--- src/rtl/idct_writeback_pkg.sv ---
// Shared definitions for the IDCT write-back stage and its neighbours.
//   WB_state_type : write-back FSM states
//   wb_seg_e      : Y/U/V segment selector
//   *_BASE_DEF    : default first SRAM word of each colour segment
//   clip          : signed 32-bit sample -> unsigned 8-bit pixel
package idct_writeback_pkg;

    typedef enum logic [2:0] {
        S_WB_IDLE,
        S_WB_LEAD_IN_0,
        S_WB_LEAD_IN_1,
        S_WB_WRITE,
        S_WB_DONE
    } WB_state_type;

    typedef enum logic [1:0] {
        SEG_Y,
        SEG_U,
        SEG_V
    } wb_seg_e;

    localparam logic [17:0] Y_BASE_DEF = 18'd0;
    localparam logic [17:0] U_BASE_DEF = 18'd38400;
    localparam logic [17:0] V_BASE_DEF = 18'd57600;

    // Block grid: 30 block rows; Y has 40 block columns, U/V have 20.
    localparam logic [4:0] LAST_BROW    = 5'd29;
    localparam logic [5:0] LAST_BCOL_Y  = 6'd39;
    localparam logic [5:0] LAST_BCOL_UV = 6'd19;

    // Negative -> 0, anything above 255 -> 255, otherwise the low byte.
    function automatic logic [7:0] clip(input logic [31:0] sample);
        if (sample[31]) begin
            return 8'h00;
        end else if (|sample[30:8]) begin
            return 8'hFF;
        end else begin
            return sample[7:0];
        end
    endfunction

endpackage

--- src/rtl/idct_writeback_if.sv ---
// Bus bundle between the write-back stage and its surroundings.
//   WB_start/WB_done/WB_all_done : block handshake
//   dpram_*                      : two read ports of the IDCT result DP-RAM
//   SRAM_*                       : external SRAM write port
// master = write-back stage, slave = controller / memories.
interface idct_writeback_if;
    logic        WB_start;
    logic        WB_done;
    logic        WB_all_done;
    logic [6:0]  dpram_address_a;
    logic [6:0]  dpram_address_b;
    logic [31:0] dpram_read_data_a;
    logic [31:0] dpram_read_data_b;
    logic [17:0] SRAM_address;
    logic [15:0] SRAM_write_data;
    logic        SRAM_we_n;

    modport master (
        input  WB_start, dpram_read_data_a, dpram_read_data_b,
        output WB_done, WB_all_done, dpram_address_a, dpram_address_b,
        output SRAM_address, SRAM_write_data, SRAM_we_n
    );

    modport slave (
        output WB_start, dpram_read_data_a, dpram_read_data_b,
        input  WB_done, WB_all_done, dpram_address_a, dpram_address_b,
        input  SRAM_address, SRAM_write_data, SRAM_we_n
    );
endinterface

--- src/rtl/idct_writeback_addr_gen.sv ---
// Block position counters and SRAM address generation.
//   clk_i, rst_ni : clock, asynchronous active-low reset
//   advance_i     : step to the next block (one pulse per finished block)
//   row_i, k_i    : row inside the block and pixel-pair index inside the row
//   addr_o        : SRAM word address for (row_i, k_i) of the current block
//   all_done_o    : sticky, set when the last V block has been stepped past
module idct_writeback_addr_gen
    import idct_writeback_pkg::*;
#(
    parameter logic [17:0] Y_BASE = Y_BASE_DEF,
    parameter logic [17:0] U_BASE = U_BASE_DEF,
    parameter logic [17:0] V_BASE = V_BASE_DEF
) (
    input  logic        clk_i,
    input  logic        rst_ni,
    input  logic        advance_i,
    input  logic [2:0]  row_i,
    input  logic [1:0]  k_i,
    output logic [17:0] addr_o,
    output logic        all_done_o
);

    wb_seg_e     seg_q, seg_d;
    logic [4:0]  brow_q, brow_d;
    logic [5:0]  bcol_q, bcol_d;
    logic        all_done_q, all_done_d;

    logic [5:0]  last_bcol;
    logic [17:0] seg_base;
    logic [17:0] line;
    logic [17:0] row_off;

    always_comb begin
        last_bcol  = (seg_q == SEG_Y) ? LAST_BCOL_Y : LAST_BCOL_UV;
        seg_d      = seg_q;
        brow_d     = brow_q;
        bcol_d     = bcol_q;
        all_done_d = all_done_q;
        if (advance_i) begin
            if (bcol_q != last_bcol) begin
                bcol_d = bcol_q + 6'd1;
            end else begin
                bcol_d = 6'd0;
                if (brow_q != LAST_BROW) begin
                    brow_d = brow_q + 5'd1;
                end else begin
                    brow_d = 5'd0;
                    case (seg_q)
                        SEG_Y:   seg_d = SEG_U;
                        SEG_U:   seg_d = SEG_V;
                        default: begin
                            seg_d      = SEG_Y;
                            all_done_d = 1'b1;
                        end
                    endcase
                end
            end
        end
    end

    // Pixel line = brow*8 + row; stride 160 = 128+32, 80 = 64+16.
    always_comb begin
        case (seg_q)
            SEG_Y:   seg_base = Y_BASE;
            SEG_U:   seg_base = U_BASE;
            default: seg_base = V_BASE;
        endcase
        line    = {10'd0, brow_q, row_i};
        row_off = (seg_q == SEG_Y) ? (line << 7) + (line << 5) : (line << 6) + (line << 4);
        addr_o  = seg_base + row_off + {10'd0, bcol_q, 2'b00} + {16'd0, k_i};
    end

    assign all_done_o = all_done_q;

    always_ff @(posedge clk_i or negedge rst_ni) begin
        if (!rst_ni) begin
            seg_q      <= SEG_Y;
            brow_q     <= 5'd0;
            bcol_q     <= 6'd0;
            all_done_q <= 1'b0;
        end else begin
            seg_q      <= seg_d;
            brow_q     <= brow_d;
            bcol_q     <= bcol_d;
            all_done_q <= all_done_d;
        end
    end

endmodule

--- src/rtl/idct_writeback.sv ---
// IDCT write-back: copies one 8x8 block of clipped IDCT samples from the
// DP-RAM into the Y/U/V frame buffer in SRAM, two pixels per word.
//   CLOCK_50_I : clock
//   resetn     : asynchronous active-low reset
//   wb         : handshake, DP-RAM read ports and SRAM write port
// All SRAM-side outputs are registered, so each write appears one cycle
// after the S_WB_WRITE cycle that computed it.
module idct_writeback
    import idct_writeback_pkg::*;
#(
    parameter logic [17:0] Y_BASE = Y_BASE_DEF,
    parameter logic [17:0] U_BASE = U_BASE_DEF,
    parameter logic [17:0] V_BASE = V_BASE_DEF
) (
    input  logic           CLOCK_50_I,
    input  logic           resetn,
    idct_writeback_if.master wb
);

    WB_state_type state_q, state_d;
    logic [4:0]   wcnt_q, wcnt_d;
    logic [6:0]   addr_a_q, addr_a_d;
    logic [6:0]   addr_b_q, addr_b_d;
    logic [17:0]  sram_addr_q, sram_addr_d;
    logic [15:0]  sram_wdata_q, sram_wdata_d;
    logic         sram_we_n_q, sram_we_n_d;
    logic         wb_done_q, wb_done_d;

    logic         advance;
    logic [17:0]  gen_addr;
    logic         all_done;

    idct_writeback_addr_gen #(
        .Y_BASE (Y_BASE),
        .U_BASE (U_BASE),
        .V_BASE (V_BASE)
    ) u_wb_addr_gen (
        .clk_i      (CLOCK_50_I),
        .rst_ni     (resetn),
        .advance_i  (advance),
        .row_i      (wcnt_q[4:2]),
        .k_i        (wcnt_q[1:0]),
        .addr_o     (gen_addr),
        .all_done_o (all_done)
    );

    always_comb begin
        state_d      = state_q;
        wcnt_d       = wcnt_q;
        addr_a_d     = addr_a_q;
        addr_b_d     = addr_b_q;
        sram_addr_d  = sram_addr_q;
        sram_wdata_d = sram_wdata_q;
        sram_we_n_d  = 1'b1;
        wb_done_d    = 1'b0;
        advance      = 1'b0;

        // Port B carries the odd column; once 63 is out the reads are complete.
        if (state_q inside {S_WB_LEAD_IN_0, S_WB_LEAD_IN_1, S_WB_WRITE} && addr_b_q != 7'd63) begin
            addr_a_d = addr_a_q + 7'd2;
            addr_b_d = addr_b_q + 7'd2;
        end

        case (state_q)
            S_WB_IDLE: begin
                if (wb.WB_start && !all_done) begin
                    addr_a_d = 7'd0;
                    addr_b_d = 7'd1;
                    state_d  = S_WB_LEAD_IN_0;
                end
            end
            S_WB_LEAD_IN_0: state_d = S_WB_LEAD_IN_1;
            S_WB_LEAD_IN_1: begin
                wcnt_d  = 5'd0;
                state_d = S_WB_WRITE;
            end
            S_WB_WRITE: begin
                sram_we_n_d  = 1'b0;
                sram_addr_d  = gen_addr;
                sram_wdata_d = {clip(wb.dpram_read_data_a), clip(wb.dpram_read_data_b)};
                wcnt_d       = wcnt_q + 5'd1;
                if (wcnt_q == 5'd31) begin
                    state_d = S_WB_DONE;
                end
            end
            S_WB_DONE: begin
                wb_done_d = 1'b1;
                advance   = 1'b1;
                state_d   = S_WB_IDLE;
            end
            default: state_d = S_WB_IDLE;
        endcase
    end

    always_ff @(posedge CLOCK_50_I or negedge resetn) begin
        if (!resetn) begin
            state_q      <= S_WB_IDLE;
            wcnt_q       <= 5'd0;
            addr_a_q     <= 7'd0;
            addr_b_q     <= 7'd0;
            sram_addr_q  <= 18'd0;
            sram_wdata_q <= 16'd0;
            sram_we_n_q  <= 1'b1;
            wb_done_q    <= 1'b0;
        end else begin
            state_q      <= state_d;
            wcnt_q       <= wcnt_d;
            addr_a_q     <= addr_a_d;
            addr_b_q     <= addr_b_d;
            sram_addr_q  <= sram_addr_d;
            sram_wdata_q <= sram_wdata_d;
            sram_we_n_q  <= sram_we_n_d;
            wb_done_q    <= wb_done_d;
        end
    end

    assign wb.dpram_address_a = addr_a_q;
    assign wb.dpram_address_b = addr_b_q;
    assign wb.SRAM_address    = sram_addr_q;
    assign wb.SRAM_write_data = sram_wdata_q;
    assign wb.SRAM_we_n       = sram_we_n_q;
    assign wb.WB_done         = wb_done_q;
    assign wb.WB_all_done     = all_done;

endmodule

--- src/flat_wrapper.sv ---
// flat-port wrapper written by rule: the top's interface ports become plain ports
module idct_writeback_flat import idct_writeback_pkg::*;
#(
    parameter logic [17:0] Y_BASE = Y_BASE_DEF,
    parameter logic [17:0] U_BASE = U_BASE_DEF,
    parameter logic [17:0] V_BASE = V_BASE_DEF
)
  (CLOCK_50_I, resetn, wb_WB_start, wb_dpram_read_data_a, wb_dpram_read_data_b, wb_WB_done, wb_WB_all_done, wb_dpram_address_a, wb_dpram_address_b, wb_SRAM_address, wb_SRAM_write_data, wb_SRAM_we_n);
  idct_writeback_if wb_i ();
  input  logic CLOCK_50_I;
  input  logic resetn;
  input wire logic [$bits(wb_i.WB_start)-1:0] wb_WB_start;
  input wire logic [$bits(wb_i.dpram_read_data_a)-1:0] wb_dpram_read_data_a;
  input wire logic [$bits(wb_i.dpram_read_data_b)-1:0] wb_dpram_read_data_b;
  output wire logic [$bits(wb_i.WB_done)-1:0] wb_WB_done;
  output wire logic [$bits(wb_i.WB_all_done)-1:0] wb_WB_all_done;
  output wire logic [$bits(wb_i.dpram_address_a)-1:0] wb_dpram_address_a;
  output wire logic [$bits(wb_i.dpram_address_b)-1:0] wb_dpram_address_b;
  output wire logic [$bits(wb_i.SRAM_address)-1:0] wb_SRAM_address;
  output wire logic [$bits(wb_i.SRAM_write_data)-1:0] wb_SRAM_write_data;
  output wire logic [$bits(wb_i.SRAM_we_n)-1:0] wb_SRAM_we_n;
  assign wb_i.WB_start = wb_WB_start;
  assign wb_i.dpram_read_data_a = wb_dpram_read_data_a;
  assign wb_i.dpram_read_data_b = wb_dpram_read_data_b;
  assign wb_WB_done = wb_i.WB_done;
  assign wb_WB_all_done = wb_i.WB_all_done;
  assign wb_dpram_address_a = wb_i.dpram_address_a;
  assign wb_dpram_address_b = wb_i.dpram_address_b;
  assign wb_SRAM_address = wb_i.SRAM_address;
  assign wb_SRAM_write_data = wb_i.SRAM_write_data;
  assign wb_SRAM_we_n = wb_i.SRAM_we_n;
  idct_writeback #(.Y_BASE(Y_BASE), .U_BASE(U_BASE), .V_BASE(V_BASE)) u_core (.CLOCK_50_I(CLOCK_50_I), .resetn(resetn), .wb(wb_i));
endmodule
--- config.mk ---
export PLATFORM = asap7
export DESIGN_NAME = idct_writeback_flat
export DESIGN_NICKNAME = d
export VERILOG_FILES = /design/src/rtl/idct_writeback_pkg.sv /design/src/rtl/idct_writeback_if.sv /design/src/rtl/idct_writeback_addr_gen.sv /design/src/rtl/idct_writeback.sv /design/src/flat_wrapper.sv
export SDC_FILE = /design/constraint.sdc
export NUM_CORES = 1
export LEC_CHECK = 0
export BUFFER_PORTS_ARGS = -buffer_cell BUFx2_ASAP7_75t_R
export CAP_MARGIN = 15
export CELL_PAD_IN_SITES_DETAIL_PLACEMENT = 2
export CELL_PAD_IN_SITES_GLOBAL_PLACEMENT = 2
export CORE_MARGIN = 1.5
export CORE_UTILIZATION = 39
export CORNER = WC
export DETAILED_ROUTE_END_ITERATION = 8
export PLACE_DENSITY_LB_ADDON = 0.12
export SLEW_MARGIN = 5
export SYNTH_ARGS = -nofsm -noshare
export SYNTH_HDL_FRONTEND = slang
export SYNTH_SLANG_ARGS = --single-unit
--- constraint.sdc ---
# times in ps, capacitances in fF
create_clock -name CLOCK_50_I -period 1660 [get_ports CLOCK_50_I]
set_input_delay 83 -clock CLOCK_50_I [delete_from_list [all_inputs] [get_ports CLOCK_50_I]]
set_output_delay 83 -clock CLOCK_50_I [all_outputs]
set_load 10 [all_outputs]
==> flow_summary.toml, run 1 <==
[status]
outcome = "finished clean"

[floorplanning]
die_w_um = 16.01
coreArea_um2 = 164.5
fp-row-count = 47
initial_core_util_pct = 40.13
die_area_um2 = 256.3
io_pins = 118
die_h_um = 16.01

[timing]
post-route-period-util_pct = 49.68
final_hold_viol_count = 0
rsz0062_at_grt = "false"
max_clock_freq_ghz = 1.213
finalSetupTns_ps = 0
setup_viol = 0
layout_min_cycle_time_ps = 824.6
slew_headroom_pct = 25.32
worst_pin_slew_ps = 239.0
slew_violations = 0
fin_skew_ps = 7.373

[final_layout]
antenna_cells = 0
layout_common_cells = "119 x BUFx2, 70 x DFFASRHQNx1, 70 x TIEHIx1"
final_common_cell = "BUFx2"
area_growth_pct = 19.06
layout-drive-gt1-share_pct = 37.94
fin_util_pct = 47.78
nets = 717

[critical_path]
cp.required_ps = 1727
cp.arrival_ps = 891
rrSetupSlack_ps = 835
cp_max_fo = 15
r2r-start = "u_core.wcnt_q[4]"
crit_path_start = "u_core.wcnt_q[4]"
startpoint_type = "flop"
r2r-end = "u_core.wb.SRAM_address[14]"
rr_worst_depth = 10
endpoint_kind = "flop"
path_class = "reg2reg"

[synth]
yosysTopAreaCell = "DFFASRHQNx1"
synth_area_leaders = "DFFASRHQNx1 40%, AO21x1 6.0%, INVx1 4.6%"
synth_async_sr_flop_share_pct = 100.0
ys_warn_count = 1
synth_comb_area_leader = "compound AO/OA/AOI/OAI gates"
synth_xor_area_share_pct = 4.374
synth-simple-area-share_pct = 21.23
synth_top_area_share_pct = 40.20
synth_seq_cells = 70
synth_cells = 482
synth_adder_area_share_pct = 1.524
ys.flop_type = "DFFASRHQNx1"
syn_area_um2 = 66.00
synth_cell_types = 45
avgSynthCellArea_um2 = 0.1369
ys_seq_area_share_pct = 40.20
synth_compound_area_share_pct = 22.58

[cts]
post-cts-setup-buffer-count = 0
clk_pin_slew_ps = 35
postCtsResizedCells = 0
clock_latency_ps = 94
cts_buffers = 9
cts_max_level = 3
cts_tree = "built"
clock_path_buffers = 2
cts_hold_buf = 0
clock-sinks = 70
cts_root_buf = "BUFx4"

[drt]
post_drt_wl_per_cell_um = 2.162
dr_wl_m3_um = 757
firstDrtPassIters = 4
routed_wl_um = 1611
drtIter0Drc = 165
ant_nets = 0
drc = 0
dr_wl_m4_um = 115
vias = 4990
m2Wirelength_um = 678
viasPerCell = 6.698

[pwr]
vdd_drop_max_uv = 698.5
swShare_pct = 48.88
clkPwrFrac_pct = 12.0
netSwitchingPower_w = 0.0001032
power_frac_seq_pct = 30.5
powerDensity_nw_per_um2 = 2687
power_leakage_nw = 838.3
power_frac_comb_pct = 57.5
intPower_w = 0.0001071

[min_path]
hold_path.class = "in2async"

[global_route]
grt_pass1_wl_um = 2534
overflow = 0
grt.total_usage_pct = 7.566
grt_max_degree = 46
grt_pass1_vias = 4911

[placement]
gp_congestion = 0.5549
detailed_place_hpwl_um = 1260
portBuffers = 115

[flow_run]
drv_cap = 0
[synth_stat cells, types with 3 or more instances]
master       instances
AO221x1              3
AND2x2              11
MAJx2                3
AO21x1              45
OR5x1                7
DFFASRHQNx1         70
OR4x1                9
OAI21x1             18
OR2x2               21
OR3x1               16
AND3x1              23
AND4x1               3
OA211x2             23
BUFx2               22
NOR3x1               5
OA21x2              20
FAx1                 3
AOI21x1              6
NAND2x1             30
XOR2x2               5
OR2x4                3
INVx1               69
NOR2x1              14
AO32x1               4
XNOR2x2             13
AO31x2               3
BUFx6f               9
[state kept, by name, summed over array words and instances (netlist names), 2 cells and up]
register / flops
u_core.state_q: 3
u_core.wcnt_q: 5
u_core.wb.SRAM_address: 17
u_core.wb.SRAM_write_data: 16
u_core.wb.dpram_address_b: 7
u_core.u_wb_addr_gen.brow_q: 5
u_core.u_wb_addr_gen.bcol_q: 6
u_core.wb.dpram_address_a: 6
u_core.u_wb_addr_gen.seg_q: 2
[per-layer routing]
metal / track usage, % / part of all wire (%)
M4: 2.139 / 7.1
M7: 0 / 0
M5: 2.368 / 3.7
M3: 14.72 / 47
M6: 0 / 0
M2: 17.62 / 42
[kinds of logic (layout without fill, tap and decap cells)]
| family | count (synthesis) | after routing |
|---|---|---|
| fa+ha+maj | 6 | 6 |
| compound gates | 133 | 133 |
| flops | 70 | 70 |
| xor+xnor | 18 | 18 |
| buf+inv | 106 | 205 |
| other cells | 2 | 72 |
| simple gates | 147 | 147 |
[worst max-delay path, stage by stage, from the launching register on]
cell,delay (ps)
DFFASRHQNx1,171
NOR2x1,59
FAx1,100
XNOR2x2,88
AND4x1,34
OR5x1,78
OAI21x1,20
OA22x2,43
AO32x1,92
AO211x2,72
OA211x2,39
[worst max path at each step]
| stage | endpoint | slack [ps] | cells past startpoint |
|---|---|---|---|
| after global routing | u_core.wb.SRAM_address[14] | 800 | 10 |
| after global placement | u_core.wb.SRAM_address[14] | 843 | 10 |
| after floorplan | u_core.wb.SRAM_address[13] | 956 | 14 |
| after detailed placement | u_core.wb.SRAM_address[14] | 833 | 10 |
| final | u_core.wb.SRAM_address[14] | 835 | 10 |
| after CTS | u_core.wb.SRAM_address[14] | 830 | 10 |
[final cells by class]
class / count / area [um2]
Tap cell: 94 / 2.741
Multi-Input combinational cell: 304 / 32.81
Sequential cell: 70 / 26.54
Fill cell: 1145 / 85.88
Inverter: 70 / 3.076
Tie cell: 72 / 3.149
Clock inverter: 5 / 0.4228
Clock buffer: 10 / 1.094
Timing Repair Buffer: 120 / 8.763
[through the flow]
stage / instances / setup slack, ps / hold WS, ps / total power, W / cell area (um2)
after detailed placement: 730 / 833.3 / 102.2 / 0.0001876 / 77.07
after floorplan: 552 / 955.6 / 40.16 / 0.0001685 / 69.07
after CTS: 745 / 829.8 / 21.15 / 0.0002129 / 78.59
after global routing: 745 / 799.6 / 20.08 / 0.0002189 / 78.59
final: 745 / 835.4 / 19.35 / 0.0002111 / 78.59
after global placement: 730 / 842.8 / 100.9 / 0.0001858 / 77.07
[power by group through the flow]
stage | clock [W] | sequential [W] | combinational, W
after floorplan | 0 | 0.0000623 | 0.000106
after global placement | 0 | 0.0000650 | 0.000121
after detailed placement | 0 | 0.0000656 | 0.000122
after CTS | 0.0000259 | 0.0000646 | 0.000123
after global routing | 0.0000271 | 0.0000653 | 0.000127
final | 0.0000254 | 0.0000644 | 0.000121
(Power assumes the default switching activity.)
==> inputs of run 2 (changes only) <==
CORE_UTILIZATION = 36   (was 39)
clock period = 850 ps   (was 1660 ps; I/O delays follow)
==> flow_summary.toml, run 2 (same netlist as run 1, synthesis figures left out) <==
[pwr]
intPower_w = 0.0002117
power_frac_seq_pct = 29.9
powerDensity_nw_per_um2 = 5222
clkPwrFrac_pct = 12.8
netSwitchingPower_w = 0.0002035
swShare_pct = 48.91
vdd_drop_max_uv = 1596
power_w = 0.0004160
power_leakage_nw = 853.4
power_frac_comb_pct = 57.2

[placement]
portBuffers = 115
gp_congestion = 0.5511
detailed_place_hpwl_um = 1296
dpl-instance-area_um2 = 77.55

[final_layout]
largest_register_ffs = 17
fin_area_um2 = 79.67
final_common_cell = "BUFx2"
area_growth_pct = 20.70
layout_common_cells = "126 x BUFx2, 70 x DFFASRHQNx1, 70 x TIEHIx1"
nets = 724
layout-drive-gt1-share_pct = 38.69
antenna_cells = 0

[critical_path]
slowest_stage = "FAx1"
r2r-start = "u_core.u_wb_addr_gen.brow_q[0]"
path_class = "reg2reg"
setup.worst_path.end = "u_core.wb.SRAM_address[14]"
cp_cell_sequence = "INVx1 -> FAx1 -> XNOR2x2 -> AND4x1 -> OR5x1 -> OAI21x1 -> OA22x2 -> AO32x1 -> AO211x2 -> OA211x2"
endpoint_kind = "flop"
cp_slowest_stage_delay_ps = 101
rr_worst_depth = 10
crit_path_start = "u_core.u_wb_addr_gen.brow_q[0]"
r2r-end = "u_core.wb.SRAM_address[14]"
cp.required_ps = 916
rrSetupSlack_ps = 130
cp_max_fo = 10
cp.arrival_ps = 787
startpoint_type = "flop"

[drt]
ant_nets = 0
drtIter0Drc = 195
viasPerCell = 6.589
drc = 0
m2Wirelength_um = 696
firstDrtPassIters = 3
vias = 4988
dr_wl_m3_um = 783
post_drt_wl_per_cell_um = 2.199
routed_wl_um = 1665
dr_wl_m4_um = 85

[timing]
finalSetupTns_ps = 0
post-route-period-util_pct = 84.76
slew_headroom_pct = 29.98
rsz0062_at_grt = "false"
final_hold_viol_count = 0
setup_viol = 0
max_clock_freq_ghz = 1.388
worst_pin_slew_ps = 224.1
slew_violations = 0
layout_min_cycle_time_ps = 720.5
fin_skew_ps = 7.753

[min_path]
hold_path.class = "in2async"

[cts]
cts_buffers = 9
postCtsResizedCells = 0
clock_path_buffers = 2
clk_pin_slew_ps = 36
cts_root_buf = "BUFx4"
cts_max_level = 3
post-cts-setup-buffer-count = 0
cts_tree = "built"
clock-sinks = 70
cts_hold_buf = 2
clock_latency_ps = 95

[global_route]
grtUsagem4_pct = 1.821
overflow = 0
grt_use_m2_pct = 16.63
busiest_layer = "M2"
grt_util_m3_pct = 14.09
grt_pass1_vias = 4897
grt.total_usage_pct = 7.287
grt_max_degree = 50
grt_pass1_wl_um = 2606

[floorplanning]
die_area_um2 = 273.6
die_h_um = 16.54
coreArea_um2 = 178.6
die_w_um = 16.54
io_pins = 118
initial_core_util_pct = 36.96
fp-row-count = 49

[flow_run]
drv_cap = 0

[status]
outcome = "finished clean"
==> run 2: cell types whose count changed in the layout (fill, tap and decap cells not counted) <==
| cell | delta |
|---|---|
| BUFx10 | +1 |
| INVx3 | -3 |
| INVx6 | -1 |
| BUFx6f | +1 |
| BUFx2 | +7 |
| INVx4 | +1 |
| INVx5 | +2 |
| CKINVDCx5p33 | +1 |
| BUFx8 | -1 |
==> run 2: worst min path at each step <==
| stage | from | to | slack [ps] | cells after the start |
|---|---|---|---|---|
| floorplan | resetn | u_core.wb.SRAM_we_n | -0.3 | 0 |
| global placement | resetn | u_core.wb.SRAM_write_data[6] | 89 | 1 |
| detailed placement | resetn | u_core.wb.SRAM_write_data[6] | 88 | 1 |
| CTS | resetn | u_core.wb.SRAM_write_data[6] | 0.4 | 2 |
| global route | wb_dpram_read_data_b[7] | u_core.wb.SRAM_write_data[7] | 12 | 3 |
| finish | resetn | u_core.wb.SRAM_write_data[6] | 16 | 3 |
==> run 2: through the flow <==
| step | worst slack [ps] | hold WS (ps) | std cells | utilization, % |
|---|---|---|---|---|
| finish | 129.5 | 16.25 | 757 | 44.60 |
| global route | 107.9 | 12.32 | 757 | 44.60 |
| CTS | 129.6 | 0.4272 | 756 | 44.56 |
| detailed placement | 133.1 | 88.25 | 738 | 43.42 |
| global placement | 145.1 | 89.09 | 738 | 43.42 |
| floorplan | 145.6 | -0.3424 | 552 | - |
==> run 2: layer usage <==
metal	part of all wire, %	up-vias
M7	0	-
M6	0	0
M5	6.0	0
M4	5.1	85
M3	47	224
M2	42	2791
M1	-	1888
==> run 2: power groups by stage <==
stage | Clock [W] | Sequential, W | Combinational, W
final | 0.0000533 | 0.000125 | 0.000238
after global routing | 0.0000571 | 0.000127 | 0.000248
after CTS | 0.0000546 | 0.000125 | 0.000240
after detailed placement | 0 | 0.000127 | 0.000239
after global placement | 0 | 0.000126 | 0.000237
after floorplan | 0 | 0.000121 | 0.000207
==> run 2: critical path: cells and delay by family (launching register included) <==
kind | cells | cell delay (ps)
AO/OA/AOI/OAI | 5 | 264
AND/OR/NAND/NOR | 2 | 111
adder cells (fa/ha/maj) | 1 | 101
flip-flops | 1 | 93
XOR/XNOR | 1 | 88
buffers and inverters | 1 | 35
==> run 2: layout make-up <==
| type | count | area [um2] |
|---|---|---|
| multi-input combinational | 304 | 32.81 |
| tie | 72 | 3.149 |
| clock inverter | 5 | 0.6998 |
| clock buffer | 11 | 1.196 |
| tap | 98 | 2.858 |
| inverter | 70 | 3.076 |
| fill | 1209 | 98.94 |
| timing repair buffer | 127 | 9.346 |
| sequential | 70 | 26.54 |
==> inputs of run 3 (changes only) <==
clock period = 720 ps   (was 850 ps; I/O delays follow)
==> flow_summary.toml, run 3 (same netlist as run 1, synthesis figures left out) <==
[drt]
drtIter0Drc = 130
vias = 5138
routed_wl_um = 1711
dr_wl_m3_um = 807
post_drt_wl_per_cell_um = 2.225
firstDrtPassIters = 2
drc = 0
viasPerCell = 6.681
dr_wl_m4_um = 99
m2Wirelength_um = 695
ant_nets = 0

[final_layout]
area_growth_pct = 22.00
layout-drive-gt1-share_pct = 39.94
fin_area_um2 = 80.53
antenna_cells = 0
largest_register_ffs = 17
nets = 736
final_common_cell = "BUFx2"
n_fill_cell = 1231
fin_util_pct = 45.09
layout_common_cells = "137 x BUFx2, 70 x DFFASRHQNx1, 70 x TIEHIx1"

[min_path]
hold_path.class = "in2reg"

[cts]
clock-sinks = 70
clk_pin_slew_ps = 41
cts_buffers = 9
clock_path_buffers = 2
post-cts-setup-buffer-count = 0
cts_root_buf = "BUFx4"
cts_max_level = 3
cts_tree = "built"
clock_latency_ps = 97

[timing]
post-route-period-util_pct = 94.21
fin_skew_ps = 7.752
rsz0062_at_grt = "false"
worst_pin_slew_ps = 192.2
slew_violations = 0
slew_headroom_pct = 39.95
setup_viol = 0
layout_min_cycle_time_ps = 678.3
max_clock_freq_ghz = 1.474
final_hold_viol_count = 0
finalSetupTns_ps = 0

[placement]
gp_congestion = 0.5498
portBuffers = 115
dpl-instance-area_um2 = 78.22
detailed_place_hpwl_um = 1352

[global_route]
grt_pass1_vias = 5097
grt_pass1_wl_um = 2691
grt_max_degree = 32
grt.total_usage_pct = 7.523
overflow = 0

[pwr]
powerDensity_nw_per_um2 = 6122
vdd_drop_max_uv = 1581
power_leakage_nw = 872.0

[floorplanning]
fp-row-count = 49
die_area_um2 = 273.6
initial_core_util_pct = 36.96
die_h_um = 16.54
io_pins = 118
die_w_um = 16.54
coreArea_um2 = 178.6

[critical_path]
cp_max_fo = 10
cp.required_ps = 790
r2r-start = "u_core.wcnt_q[2]"
r2r-end = "u_core.wb.SRAM_address[14]"
endpoint_kind = "flop"
rr_worst_depth = 10
setup.worst_path.end = "u_core.wb.SRAM_address[14]"
cp.arrival_ps = 748
startpoint_type = "flop"
path_class = "reg2reg"
crit_path_start = "u_core.wcnt_q[2]"
rrSetupSlack_ps = 42

[flow_run]
drv_cap = 0

[status]
outcome = "finished clean"
[run 3: changes by cell type in the layout (fill, tap and decap cells not counted)]
cell and delta:
INVx5 -1, BUFx10 -1, BUFx2 +11, AO32x1 -1, INVx8 +1, INVx6 +3, INVx4 -1, BUFx3 +1
BUFx6f -1, AO32x2 +1
[run 3: power by group]
group	leakage (nW)	switching, W	internal (W)	total, W
sequential	152	0.0000205	0.000125	0.000146
combinational	691	0.000183	0.0000987	0.000283
clock	29.1	0.0000411	0.0000235	0.0000646
[run 3: cell type report]
class	instances	area, um2	share of cell area, %
multi-input cells	304	32.82	40.76
flip-flops and latches	70	26.54	32.95
repair buffers	139	10.16	12.62
tie cells	72	3.149	3.911
inverters	70	3.076	3.820
well taps	98	2.858	3.549
clock inverters	7	1.006	1.249
clock buffers	9	0.9185	1.141
[run 3: worst min path at each step]
stage	startpoint	to	slack (ps)	depth (start not counted)
2_1_floorplan	resetn	u_core.wb.SRAM_we_n	-7	0
3_3_place_gp	resetn	u_core.wb.SRAM_write_data[2]	89	1
3_5_place_dp	resetn	u_core.wb.SRAM_write_data[2]	89	1
4_1_cts	wb_dpram_read_data_b[6]	u_core.wb.SRAM_write_data[6]	6	3
5_1_grt	wb_dpram_read_data_a[4]	u_core.wb.SRAM_write_data[12]	2	3
6_report	wb_dpram_read_data_a[3]	u_core.wb.SRAM_write_data[11]	9	3
[run 3: what timing repair did]
action                                 CTS  global route
gates resized for setup                  0             1
setup endpoints to repair                0             2
hold buffers                             5             0
endpoints found under the hold margin   47             0
[run 3: worst max-delay path: stages (launching register included)]
cell         delay [ps]
DFFASRHQNx1         114
NOR2x1               34
FAx1                 76
XNOR2x2              83
AND4x1               33
OR5x1                79
OAI21x1              21
OA22x2               41
AO32x2               74
AO211x2              58
OA211x2              38
[run 3: layer usage]
metal  track usage [%]  vias to the layer above  part of all wire (%)
M3               14.49                      226                    47
M7                   0                        -                     0
M4               1.836                       82                   5.8
M2               16.92                     2918                    41
M1                   -                     1912                     -
M5               3.635                        0                   6.4
M6                   0                        0                     0
[run 3: stage by stage]
stage / hold WS [ps] / total power (W) / setup slack (ps) / std cells
2_1_floorplan: -6.842 / 0.0003875 / 15.56 / 552
3_3_place_gp: 88.98 / 0.0004288 / 24.25 / 748
3_5_place_dp: 89.09 / 0.0004329 / 10.48 / 748
4_1_cts: 5.767 / 0.0004975 / 7.378 / 769
5_1_grt: 2.009 / 0.0005114 / 24.04 / 769
6_report: 8.652 / 0.0004929 / 41.68 / 769
